<file path="src/rtl/serial_adder_pkg.sv">
// serial_adder_pkg: shared definitions for the digit-serial adder.
//   - FSM state encoding (enum plus legacy-compatible localparam constants)
//   - helpers deriving the number of digit steps and the step-counter width
package serial_adder_pkg;

   typedef enum logic [1:0] {
      IDLE = 2'd0,
      RUN  = 2'd1,
      DONE = 2'd2
   } state_e;

   localparam logic [1:0] ST_IDLE = IDLE;
   localparam logic [1:0] ST_RUN  = RUN;
   localparam logic [1:0] ST_DONE = DONE;

   function automatic int calc_steps(input int width, input int digit);
      return width / digit;
   endfunction

   // A single-step configuration still needs a 1-bit counter.
   function automatic int calc_cnt_w(input int steps);
      return (steps > 1) ? $clog2(steps) : 1;
   endfunction

endpackage

</file>
<file path="src/rtl/serial_adder_digit_adder.sv">
// digit_adder: combinational DIGIT-bit ripple adder built from full-adder cells.
// Ports:
//   a, b  [DIGIT-1:0]  operand digits
//   cin                carry into bit 0
//   sum   [DIGIT-1:0]  digit sum
//   cout               carry out of the top bit
//   ctop               carry into the top bit (for signed overflow)
module digit_adder
   import serial_adder_pkg::*;
#(
   parameter int DIGIT = 2
) (
   input  logic [DIGIT-1:0] a,
   input  logic [DIGIT-1:0] b,
   input  logic             cin,
   output logic [DIGIT-1:0] sum,
   output logic             cout,
   output logic             ctop
);

   logic [DIGIT:0] c;

   assign c[0] = cin;

   for (genvar i = 0; i < DIGIT; i++) begin : g_fa
      assign sum[i]   = a[i] ^ b[i] ^ c[i];
      assign c[i + 1] = (a[i] & b[i]) | (c[i] & (a[i] ^ b[i]));
   end

   assign cout = c[DIGIT];
   assign ctop = c[DIGIT - 1];

endmodule

</file>
<file path="src/rtl/serial_adder.sv">
// serial_adder: digit-serial WIDTH-bit adder, DIGIT bits per clock, with
// valid/ready handshakes on operand and result sides.
// Optional feature macro: SERIAL_ADDER_SUB_EN adds the sub port (a - b).
// Ports:
//   clk, rst             clock, synchronous active-high reset
//   in_valid / in_ready  operand handshake (a, b, cin[, sub])
//   out_valid / out_ready result handshake (sum, carry, overflow)
//
// state | meaning
// IDLE  | waiting for operands, in_ready=1
// RUN   | adding one digit per cycle, sum shifted in from the MSB end
// DONE  | result valid, waiting for out_ready
module serial_adder
   import serial_adder_pkg::*;
#(
   parameter int WIDTH = 8,
   parameter int DIGIT = 2
) (
   input  logic             clk,
   input  logic             rst,
   input  logic             in_valid,
   output logic             in_ready,
   input  logic [WIDTH-1:0] a,
   input  logic [WIDTH-1:0] b,
   input  logic             cin,
`ifdef SERIAL_ADDER_SUB_EN
   input  logic             sub,
`endif
   output logic             out_valid,
   input  logic             out_ready,
   output logic [WIDTH-1:0] sum,
   output logic             carry,
   output logic             overflow
);

   localparam int STEPS = calc_steps(WIDTH, DIGIT);
   localparam int CNT_W = calc_cnt_w(STEPS);
   localparam logic [CNT_W-1:0] CNT_LAST = CNT_W'(STEPS - 1);

   if ((WIDTH % DIGIT) != 0) begin : g_bad_digit
      $error("serial_adder: WIDTH (%0d) must be a multiple of DIGIT (%0d)", WIDTH, DIGIT);
   end

   logic [1:0]       state;
   logic [WIDTH-1:0] a_sh;
   logic [WIDTH-1:0] b_sh;
   logic             c_reg;
   logic [CNT_W-1:0] cnt;
   logic [DIGIT-1:0] d_sum;
   logic             d_cout;
   logic             d_ctop;
   logic [WIDTH-1:0] sum_next;
   logic [WIDTH-1:0] b_load;
   logic             c_load;

`ifdef SERIAL_ADDER_SUB_EN
   // a - b == a + ~b + 1; cin is not used when subtracting.
   always_comb begin
      b_load = sub ? ~b : b;
      c_load = sub ? 1'b1 : cin;
   end
`else
   always_comb begin
      b_load = b;
      c_load = cin;
   end
`endif

   digit_adder #(.DIGIT(DIGIT)) u_digit (
      .a    (a_sh[DIGIT-1:0]),
      .b    (b_sh[DIGIT-1:0]),
      .cin  (c_reg),
      .sum  (d_sum),
      .cout (d_cout),
      .ctop (d_ctop)
   );

   // Each new digit enters at the MSB; after STEPS shifts the LSB digit lands at bit 0.
   if (DIGIT == WIDTH) begin : g_sum_full
      assign sum_next = d_sum;
   end else begin : g_sum_shift
      assign sum_next = {d_sum, sum[WIDTH-1:DIGIT]};
   end

   assign in_ready  = (state == ST_IDLE);
   assign out_valid = (state == ST_DONE);

   always_ff @(posedge clk) begin
      if (rst) begin
         state    <= ST_IDLE;
         a_sh     <= '0;
         b_sh     <= '0;
         c_reg    <= 1'b0;
         cnt      <= '0;
         sum      <= '0;
         carry    <= 1'b0;
         overflow <= 1'b0;
      end else begin
         case (state)
            ST_IDLE: begin
               if (in_valid) begin
                  a_sh  <= a;
                  b_sh  <= b_load;
                  c_reg <= c_load;
                  cnt   <= CNT_LAST;
                  state <= ST_RUN;
               end
            end
            ST_RUN: begin
               a_sh  <= a_sh >> DIGIT;
               b_sh  <= b_sh >> DIGIT;
               c_reg <= d_cout;
               sum   <= sum_next;
               cnt   <= cnt - CNT_W'(1);
               if (cnt == '0) begin
                  carry    <= d_cout;
                  overflow <= d_cout ^ d_ctop;
                  state    <= ST_DONE;
               end
            end
            ST_DONE: begin
               if (out_ready) begin
                  state <= ST_IDLE;
               end
            end
            default: state <= ST_IDLE;
         endcase
      end
   end

endmodule
</file>
<file path="config.mk">
export PLATFORM = ihp-sg13g2
export DESIGN_NAME = serial_adder
export DESIGN_NICKNAME = d
export VERILOG_FILES = /design/src/rtl/serial_adder_pkg.sv /design/src/rtl/serial_adder_digit_adder.sv /design/src/rtl/serial_adder.sv
export SDC_FILE = /design/constraint.sdc
export NUM_CORES = 1
export LEC_CHECK = 0
export CELL_PAD_IN_SITES_DETAIL_PLACEMENT = 0
export CELL_PAD_IN_SITES_GLOBAL_PLACEMENT = 1
export CORE_ASPECT_RATIO = 0.9
export CORE_UTILIZATION = 45
export DETAILED_ROUTE_END_ITERATION = 6
export DONT_BUFFER_PORTS = 1
export PLACE_DENSITY_LB_ADDON = 0.1
export SYNTH_ARGS = -nofsm -noshare
export SYNTH_HDL_FRONTEND = slang
export SYNTH_SLANG_ARGS = --single-unit
</file>
<file path="constraint.sdc">
create_clock -name clk -period 0.9 [get_ports clk]
set_input_delay 0.09 -clock clk [delete_from_list [all_inputs] [get_ports clk]]
set_output_delay 0.09 -clock clk [all_outputs]
set_load 0.02 [all_outputs]
</file>
After elaboration in Yosys (flattened, before gate mapping)
Index checks and enable logic that the tools add are counted.

operators by class
  bitwise operators = 11
  equal/unequal tests = 5
  $add $sub $neg = 1
  mux-type cells = 12
  reductions and logical operators = 6

operators by type and width
  cell                                                                     count
  8-bit case mux with 2 select lines                                       2
  8-bit two-way mux                                                        2
  2-bit two-way mux                                                        4
  2-bit case mux with 3 select lines                                       1
  1-bit bitwise XOR                                                        5
  1-bit bitwise AND                                                        4
  2-bit zero test                                                          2
  2-bit inequality test, second input constant                             2
  2-bit case mux with 2 select lines                                       1
  2-bit AND reduction                                                      2
  3-bit AND reduction                                                      1
  2-bit by 1-bit == test with 1-bit output, second input constant          1
  2-bit == test, second input constant                                     1
  2-bit by 1-bit inequality test with 1-bit output, second input constant  1
  1-bit OR                                                                 2
  1-bit case mux with 2 select lines                                       1
  2-bit nonzero test                                                       1
  2-bit by 1-bit subtractor with 2-bit output, second input constant       1
  1-bit two-way mux                                                        1

word-level totals
  flip-flop bits (word level) = 31
  input bits = 21
  word-level logic and storage cells = 43
  output and inout port bits = 12

Longest topological paths before layout
Gate-level depths: netlist (run 1).

  depth after elaboration = 6
  mapped depth = 7

Hierarchy
A second synthesis (run 1) with hierarchy kept.

unflattened totals
  cells, all modules = 174
  area, all modules = 3196.9 µm²

by module, submodules not included
  module        cells an instance  instances  area each (µm²)  sequential area each (µm²)
  serial_adder  164                1          3075.4           1518.7
  digit_adder   10                 1          121.6            0.0

Least setup slack after synthesis (run 1)
OpenSTA, ideal clock, no wires.

  path kind = reg-to-reg
  from = register state[1]
  to = register a_sh[0]
  stages on the path, launching flop included = 7
  path buffers = 2
  period minus slack after synthesis = 0.861 ns
  arrival time = 0.734 ns
  slack = 0.039 ns
  path through = dfrbpq_1 buf_16 nand2b_2 buf_8 mux2_1 nor2_2 nor3_2

on the way
  word-level cells in the longest chain between the ends = 3
  elaborated cells between the ends (all ways) = 6
  classes of those cells = eq/ne (2); mux (1); reduce/logical (3)

ends and longest elaborated chain
  item                                                                          RTL line             RTL
  from (decl)                                                                   serial_adder.sv:44   logic [1:0] state;
  from (signal assigned)                                                        serial_adder.sv:90   state <= ST_IDLE;
  from (signal assigned)                                                        serial_adder.sv:106  state <= ST_RUN;
  from (signal assigned)                                                        serial_adder.sv:118  state <= ST_DONE;
  2-bit by 1-bit == test with 1-bit output or 2-bit zero test (tied branches)   serial_adder.sv:99   case (state)
  2-bit nonzero test (no source line) or 2-bit inequality test (tied branches)  -
  2-bit AND reduction (no source line)                                          -
  to (signal assigned)                                                          serial_adder.sv:110  a_sh <= a_sh >> DIGIT;
  to (decl)                                                                     serial_adder.sv:45   logic [WIDTH-1:0] a_sh;

Several ways; a longest one is shown, not always the timed one.
A chain may end at the register's enable or synchronous reset.

Worst setup path in the final report (run 1)
  from = register state[1]
  to = output out_valid

on the way
  word-level cells in the longest chain between the ends = 1

ends and longest elaborated chain
  item           RTL line            RTL
  2-bit == test  serial_adder.sv:86  assign out_valid = (state == ST_DONE);
  to (decl)      serial_adder.sv:29  output logic out_valid,

Every way passes these cells.

==> impl_metrics.yaml, run 1 <==
clocking:
  cts_root_buffer: "buf_4"
  cts_buffers: 9
  numClockSinks: 31
  cts_tree: "done"
  cts_max_path_buffers: 2
  clock_latency_ns: 0.22
  clk_pin_slew_worst_paths_ns: 0.04
  cts_hold_buf: 1
  htreeDepth: 3
global_route:
  grt_antenna_before_repair: 0
  grt_pass1_wl_mm: 8.272
  grt_pass1_vias: 1284
  grt_start_max_net_pins: 28
  grt_overflow: 0
  grtUsageTotal: 0.05651
placed_design:
  dp_cells: 211
  gp_congestion: 0.4880
  dpl_cell_area_um2: 3304
  port-buffer-count: 0
  dp_hpwl_mm: 4.087
floorplan:
  num_io_pins: 33
  taps: 0
  fp.dieArea_um2: 13890
  chipHeight_um: 113.6
  num_rows: 20
  initial_core_util: 0.4702
  core_um2: 6568
  dieWidth_um: 122.3
timing:
  setup_viol: 0
  fin_worst_skew_ns: 0.007181
  fmax_ghz: 1.157
  tightest_slew_ns: 0.2157
  final_hold_viol_count: 25
  tns_ns: 0
  fin_crit_ns: 0.8643
  finalCritPeriodShare: 0.9604
  drv_fanout: 0
  slew_headroom: 0.9140
  fin_hold_ws_ns: -0.07776
  report.final.slew_viol_count: 0
cells_and_area:
  drive_gt1_frac: 0.2277
  final_common_cell: "tiehi"
  final_util: 0.5334
  nNetsFinal: 246
  multiInputGateArea_um2: 1372
  layout.cells.non_filler: 224
  register_area_um2: 1520
  reg.largest.list: "a_sh (8), b_sh (8), sum (8)"
  area_growth_pct: 13.45
  stdcell_area_um2: 3504
  diodes: 0
  fillers: 399
  mostFrequentLayoutCells: "tiehi (31), dfrbpq_1 (30), nor2_1 (21)"
routing:
  postRouteWirelength_mm: 5.332
  drc_errors: 0
  drt_iter0_drc: 83
  wl_per_cell_um: 23.80
  ant_nets: 0
  drtPass1Iterations: 4
  via_per_inst: 5.643
  via_count: 1264
worst_setup_path:
  critical_path_buf_inv_count: 2
  cp_data_required_time_ns: 0.81
  crit_path_end_kind: "output pin"
  path_cells: "buf_2 -> nor2b_1 -> buf_2"
  worstReg2RegEnd: "b_sh[3]"
  crit_fanout: 4
  r2r_setup_slack_ns: 0.06
  slowest_stage: "dfrbpq_1"
  cp_top_family: "buffers and inverters"
  r2r-start: "state[0]"
  crit_path_frequent_cell: "buf_2"
  startpoint_type: "register"
  crit_end: "out_valid"
  crit_type: "reg2out"
  slowest_delay_ns: 0.19
  crit_arrival_ns: 0.77
  reg2reg_depth: 6
  worstSetupPathDepth: 3
  startpoint: "state[1]"
status:
  violations: "hold timing"
  status: "finished with violations"
yosys:
  syn_area_um2: 3088
  syn_area_per_cell_um2: 17.75
  synthDistinctLibCells: 27
  ys_ff_latch: 31
  netlist_instances: 174
  yosys_warnings: 1
  yosysSeqAreaShare: 0.4918
pwr:
  ir_drop_v: 0.005523
  p_per_area_nw_per_um2: 936.8
  p_leak_uw: 0.2018
worst_hold_path:
  hp-class: "in2reg"
  holdCritStartpoint: "rst"
run:
  drv_cap: 0
-- power breakdown --
group,total [µW],internal (µW),switching [µW]
registers,2080,2010,66.3
logic,502,250,252
clock network,699,368,331
total,3280,2630,649
-- per-stage QoR --
step,setup slack (ns),total power (µW)
2_1_floorplan,0.03926,2505
3_3_place_gp,0.005545,2563
3_5_place_dp,-0.03228,2580
4_1_cts,0.002425,3293
5_1_grt,-0.02109,3433
6_report,0.03568,3282
-- per-layer routing --
layer | global-route usage | vias up | wire length [µm]
Metal1 | - | 676 | -
Metal2 | 0.1460 | 558 | 2898
Metal3 | 0.08572 | 28 | 2268
Metal4 | 0.001368 | 2 | 150
Metal5 | 0 | - | 15
-- cell families after synthesis --
kind of cell | count (synthesis) | share of synthesized area
buf+inv | 14 | 0.06933
flops | 31 | 0.4918
xor+xnor | 3 | 0.01410
simple gates | 83 | 0.2515
mux | 14 | 0.08226
compound gates | 28 | 0.08867
other cells | 1 | 0.002350
-- cell usage after synthesis --
| master | instances | area (µm²) |
|---|---|---|
| dfrbpq_1 | 31 | 1519 |
| nor2_1 | 21 | 152.4 |
| nand2_1 | 20 | 145.2 |
| mux2_1 | 14 | 254.0 |
| a21oi_1 | 13 | 117.9 |
| nor2_2 | 11 | 119.8 |
| nor3_2 | 10 | 163.3 |
| o21ai_1 | 8 | 72.58 |
| nor2b_1 | 5 | 45.36 |
| a22oi_1 | 4 | 43.39 |
| and2_1 | 4 | 36.29 |
| buf_8 | 4 | 94.35 |
| nand3_1 | 4 | 36.29 |
| buf_2 | 3 | 27.22 |
| nand2b_1 | 3 | 27.22 |
| nor3_1 | 3 | 27.22 |
| xnor2_1 | 3 | 43.55 |
| a21o_1 | 2 | 25.40 |
| buf_1 | 2 | 14.52 |
| inv_1 | 2 | 10.89 |
| a21oi_2 | 1 | 14.52 |
| buf_16 | 1 | 45.36 |
| buf_4 | 1 | 14.52 |
| inv_2 | 1 | 7.258 |
| nand2b_2 | 1 | 14.52 |
| or2_1 | 1 | 9.072 |
| tiehi | 1 | 7.258 |
-- final cells by class --
type                            instances  area share
Clock buffer                            9     0.03729
Clock inverter                          1    0.001554
Inverter                                3    0.005179
Multi-Input combinational cell        128      0.3915
Sequential cell                        31      0.4340
Tie cell                               31     0.06422
Timing Repair Buffer                   21     0.06629
-- repair_timing --
item,4_1_cts,5_1_grt
endpoints found under the setup margin,12,24
resized for setup,2,9
hold endpoints to repair,26,25
setup buffers,0,2
-- how the worst min path moves through the flow --
stage | endpoint | slack, ns | depth (start not counted)
final | b_sh[1] | -0.08 | 1
after global routing | b_sh[1] | -0.09 | 1
after CTS | b_sh[5] | -0.07 | 1
after detailed placement | b_sh[5] | 0.16 | 1
after global placement | cnt[0] | 0.16 | 1
after floorplan | a_sh[7] | 0.20 | 2
Power figures use the tool's default switching activity.
==> inputs of run 2 (changes only) <==
--- a/config.mk
+++ b/config.mk
@@ -8,10 +8,11 @@
 export CELL_PAD_IN_SITES_DETAIL_PLACEMENT = 0
 export CELL_PAD_IN_SITES_GLOBAL_PLACEMENT = 1
 export CORE_ASPECT_RATIO = 0.9
-export CORE_UTILIZATION = 45
+export CORE_UTILIZATION = 55
+export CTS_BUF_LIST = sg13g2_buf_8
 export DETAILED_ROUTE_END_ITERATION = 6
 export DONT_BUFFER_PORTS = 1
-export PLACE_DENSITY_LB_ADDON = 0.1
+export PLACE_DENSITY = 0.86
 export SYNTH_ARGS = -nofsm -noshare
 export SYNTH_HDL_FRONTEND = slang
 export SYNTH_SLANG_ARGS = --single-unit
==> constraint.sdc (replaced) <==
create_clock -name clk -period 1.1 [get_ports clk]
set_input_delay 0.11 -clock clk [delete_from_list [all_inputs] [get_ports clk]]
set_output_delay 0.11 -clock clk [all_outputs]
set_load 0.02 [all_outputs]
==> run 2 against run 1 <==
Net effect: the run still ends with hold timing unresolved; sequential share of layout area is 0.68 points higher; register-to-register slack better by 0.06 ns; wire length shrank 5.4%; combinational power down 28%; core utilization increased by 11 points; sequential power down 18%; die area shrank 13%; flip-flop and latch count unchanged; power decreased by 8.6%; final cell count shrank 4.5%; clock skew down 0.0040 ns; critical path depth grew 2; critical path type is now reg2reg.
==> impl_metrics.yaml, run 2 (same netlist as run 1, synthesis figures left out) <==
status:
  status: "finished with violations"
  violations: "hold timing"
clocking:
  cts_tree: "done"
  htreeDepth: 3
  numClockSinks: 31
  cts_root_buffer: "buf_8"
  clock_latency_ns: 0.17
  clk_pin_slew_worst_paths_ns: 0.03
  cts_max_path_buffers: 2
  cts_buffers: 9
worst_setup_path:
  crit_fanout: 8
  crit_arrival_ns: 1.02
  crit_type: "reg2reg"
  cp_top_family: "buffers and inverters"
  slowest_stage: "buf_1"
  cp_data_required_time_ns: 1.14
  crit_path_end_kind: "register"
  r2r_setup_slack_ns: 0.12
  crit_path_frequent_cell: "buf_1"
  path_cells: "buf_1 -> a21oi_2 -> buf_1 -> nor2_1 -> nor3_2"
  slowest_delay_ns: 0.19
  critical_path_buf_inv_count: 2
  startpoint_type: "register"
placed_design:
  port-buffer-count: 0
  dp_cells: 204
  dp_hpwl_mm: 3.973
  gp_congestion: 0.4866
cells_and_area:
  layout.cells.non_filler: 214
  nNetsFinal: 236
  reg.largest.list: "a_sh (8), b_sh (8), sum (8)"
  mostFrequentLayoutCells: "dfrbpq_1 (31), tiehi (31), nor2_1 (21)"
  diodes: 0
  drive_gt1_frac: 0.1729
  fillers: 278
  area_growth_pct: 11.57
global_route:
  grt_pass1_wl_mm: 8.092
  grtUsageTotal: 0.06310
  grt_antenna_before_repair: 0
  grt_pass1_vias: 1256
  grt_start_max_net_pins: 28
  grt_overflow: 0
routing:
  wl_metal4_um: 10
  drtPass1Iterations: 4
  via_count: 1195
  wl_metal2_mm: 2.720
  via_per_inst: 5.584
  metal3_length_mm: 2.314
  ant_nets: 0
  wl_per_cell_um: 23.57
  postRouteWirelength_mm: 5.044
  drc_errors: 0
  drt_iter0_drc: 37
timing:
  rsz0062_at_grt: "false"
  fin_crit_ns: 0.9805
  finalCritPeriodShare: 0.8914
  fin_worst_skew_ns: 0.003204
  final_hold_viol_count: 1
  tns_ns: 0
  setup_viol: 0
  report.final.slew_viol_count: 0
  slew_headroom: 0.9017
  fin_hold_ws_ns: -0.001621
  drv_fanout: 0
  tightest_slew_ns: 0.2464
  fmax_ghz: 1.020
pwr:
  ir_drop_v: 0.006855
  p_leak_uw: 0.1366
  p_per_area_nw_per_um2: 870.4
floorplan:
  fp.dieArea_um2: 12090
  num_io_pins: 33
  core_um2: 5356
  num_rows: 18
  dieWidth_um: 114.0
  taps: 0
  chipHeight_um: 106.1
  initial_core_util: 0.5766
worst_hold_path:
  hp-class: "in2reg"
run:
  drv_cap: 0
==> run 2: cell count changes in the layout (fill, tap and decap cells not counted), sizes merged <==
cell	delta
buf	-9
dlygate4sd3	-1
==> run 2: path summary, 6_finish.rpt <==
check / start / to / cells past startpoint
worst max register to register: state[1] / a_sh[3] / 5
worst max-delay path: state[1] / a_sh[3] / 5
worst min-delay path: rst / a_sh[4] / 1
worst min register to register: a_sh[5] / a_sh[5] / 2
==> run 2: per-stage QoR <==
stage | setup WS (ns) | hold slack (ns) | total power (µW) | utilization | area, µm²
2_1_floorplan | 0.2393 | 0.2243 | 2049 | - | 3306
6_report | 0.1195 | -0.001621 | 2999 | 0.6433 | 3446
4_1_cts | 0.1105 | 0.003304 | 3013 | 0.6426 | 3442
3_5_place_dp | 0.1278 | 0.1801 | 2087 | 0.6020 | 3224
5_1_grt | 0.02140 | 0.001774 | 3108 | 0.6433 | 3446
3_3_place_gp | 0.1634 | 0.1789 | 2074 | 0.6020 | 3224
==> run 2: timing repair <==
item	in CTS	in global routing
gates resized for setup	0	1
endpoints found under the setup margin	0	1
hold buffers	0	0
setup buffers	0	0
==> run 2: power breakdown <==
group          internal (µW)  switching, µW
registers               1650           60.1
logic                    173            191
clock network            601            322
total                   2430            573
==> run 2: cell type report <==
cell class,instances,area [µm²],area share
inverters,3,18.14,0.005266
clock inverters,1,5.443,0.001580
multi-input cells,128,1352,0.3923
flip-flops and latches,31,1519,0.4408
repair buffers,11,114.3,0.03318
tie cells,31,225.0,0.06530
clock buffers,9,212.3,0.06161
==> run 2: routing by layer <==
layer	vias to the layer above	track usage	share of wire
Metal1	658	-	-
Metal2	533	0.1530	0.54
Metal3	4	0.1049	0.46
Metal4	0	0	0.0020
Metal5	-	0	0
==> inputs of run 3 (changes only) <==
--- a/config.mk
+++ b/config.mk
@@ -5,14 +5,14 @@
 export SDC_FILE = /design/constraint.sdc
 export NUM_CORES = 1
 export LEC_CHECK = 0
+export BUFFER_PORTS_ARGS = -buffer_cell sg13g2_buf_1
 export CELL_PAD_IN_SITES_DETAIL_PLACEMENT = 0
 export CELL_PAD_IN_SITES_GLOBAL_PLACEMENT = 1
 export CORE_ASPECT_RATIO = 0.9
-export CORE_UTILIZATION = 55
+export CORE_UTILIZATION = 50
 export CTS_BUF_LIST = sg13g2_buf_8
 export DETAILED_ROUTE_END_ITERATION = 6
-export DONT_BUFFER_PORTS = 1
-export PLACE_DENSITY = 0.86
+export PLACE_DENSITY = 0.87
 export SYNTH_ARGS = -nofsm -noshare
 export SYNTH_HDL_FRONTEND = slang
 export SYNTH_SLANG_ARGS = --single-unit
==> run 3 against run 2 <==
Net effect: the flow now finishes without violations; non-clock buffer count up 33; worst hold slack improved by 0.13 ns; count of clock-buffer cells in the layout is the same; cell area up 6.2%; global-route usage is 0.31 points lower; critical path type unchanged; largest cell class unchanged.
==> impl_metrics.yaml, run 3 (same netlist as run 1, synthesis figures left out) <==
worst_setup_path:
  crit_type: "reg2reg"
  r2r-start: "state[0]"
  crit_arrival_ns: 1.03
  r2r_setup_slack_ns: 0.1
  reg2reg_depth: 5
  startpoint: "state[0]"
  crit_fanout: 8
  worstReg2RegEnd: "a_sh[5]"
  startpoint_type: "register"
  cp_data_required_time_ns: 1.13
  crit_path_end_kind: "register"
pwr:
  ir_drop_v: 0.005954
  p_per_area_nw_per_um2: 820.9
  pwr-share-comb: 0.133
  swShare: 0.1910
  clkPwrFrac: 0.300
  p_int_uw: 2430
  power_switching_uw: 573.7
  seqPwrFrac: 0.567
  p_leak_uw: 0.1568
clocking:
  cts_max_path_buffers: 2
  numClockSinks: 31
  cts_tree: "done"
  htreeDepth: 3
  cts_resized: 0
  cts_buffers: 9
  cts_setup_buffers: 0
  clk_pin_slew_worst_paths_ns: 0.02
  cts_hold_buf: 0
  clock_latency_ns: 0.17
  cts_root_buffer: "buf_8"
run:
  drv_cap: 0
timing:
  tightest_slew_ns: 0.2122
  report.final.slew_viol_count: 0
  setup_viol: 0
  tns_ns: 0
  fin_worst_skew_ns: 0.001562
  slew_headroom: 0.9154
  final_hold_viol_count: 0
  fin_crit_ns: 1.004
  fin_hold_ws_ns: 0.1286
  fmax_ghz: 0.9959
  finalCritPeriodShare: 0.9128
  rsz0062_at_grt: "false"
  drv_fanout: 0
  setup_ws_ns: 0.09588
global_route:
  grt_start_max_net_pins: 9
  grt_antenna_before_repair: 0
  grt_pass1_wl_mm: 8.366
  grtUsageTotal: 0.05999
  grt_overflow: 0
  grt_pass1_vias: 1417
floorplan:
  num_io_pins: 33
  taps: 0
  num_rows: 19
  dieWidth_um: 117.8
  fp.dieArea_um2: 12910
  core_um2: 5929
  initial_core_util: 0.5208
  chipHeight_um: 109.6
routing:
  drt_iter0_drc: 66
  drc_errors: 0
  drtPass1Iterations: 4
  via_per_inst: 5.255
  postRouteWirelength_mm: 5.213
  via_count: 1298
  wl_per_cell_um: 21.11
  ant_nets: 0
status:
  status: "complete, no violations"
worst_hold_path:
  hold_depth: 3
  holdPathEnd: "a_sh[7]"
  holdCritStartpoint: "a[7]"
  hp-class: "in2reg"
cells_and_area:
  multiInputGateArea_um2: 1348
  diodes: 0
  reg.largest.list: "a_sh (8), b_sh (8), sum (8)"
  drive_gt1_frac: 0.1498
  mostFrequentLayoutCells: "buf_1 (40), dfrbpq_1 (31), tiehi (31)"
  fillers: 333
  register_area_um2: 1519
  area_growth_pct: 18.51
  nNetsFinal: 269
  final_common_cell: "buf_1"
placed_design:
  dp_hpwl_mm: 4.199
  gp_congestion: 0.4865
  port-buffer-count: 32
  dpl_worst_slack_ns: 0.09107
==> run 3: area by class of cell <==
cell class	instances	share of cell area
clock buffers	9	0.05801
repair buffers	44	0.09073
inverters	3	0.004958
clock inverters	1	0.001487
flip-flops and latches	31	0.4150
tie cells	31	0.06148
multi-input cells	128	0.3684
==> run 3: how the worst max path moves through the flow <==
stage | end | depth (start not counted)
2_1_floorplan | a_sh[0] | 6
3_3_place_gp | a_sh[5] | 5
3_5_place_dp | a_sh[5] | 5
4_1_cts | a_sh[5] | 5
5_1_grt | sum[3] | 5
6_report | a_sh[5] | 5
==> run 3: power groups by stage <==
stage,Clock [µW],Sequential [µW],Combinational [µW]
2_1_floorplan,0,1710,344
3_3_place_gp,0,1710,385
3_5_place_dp,0,1720,397
4_1_cts,928,1700,398
5_1_grt,980,1710,441
6_report,903,1700,398
==> run 3: layer usage <==
| metal | up-vias | routed length (µm) | track usage |
|---|---|---|---|
| Metal1 | 719 | - | - |
| Metal2 | 564 | 2859 | 0.1473 |
| Metal3 | 15 | 2300 | 0.09834 |
| Metal4 | 0 | 53 | 0 |
| Metal5 | - | 0 | 0 |
==> run 3: worst max-delay path, stage by stage (launching register included) <==
cell and delay [ns]:
dfrbpq_1 0.24, nand2b_2 0.19, buf_4 0.16, mux2_1 0.16, nor2_2 0.04, nor3_1 0.08
==> run 3: through the flow <==
step,utilization,total power [µW],instances,instance area [µm²]
3_3_place_gp,0.5805,2094,237,3442
6_report,0.6172,3004,247,3660
5_1_grt,0.6172,3132,247,3660
2_1_floorplan,-,2049,204,3306
3_5_place_dp,0.5805,2112,237,3442
4_1_cts,0.6172,3030,247,3660
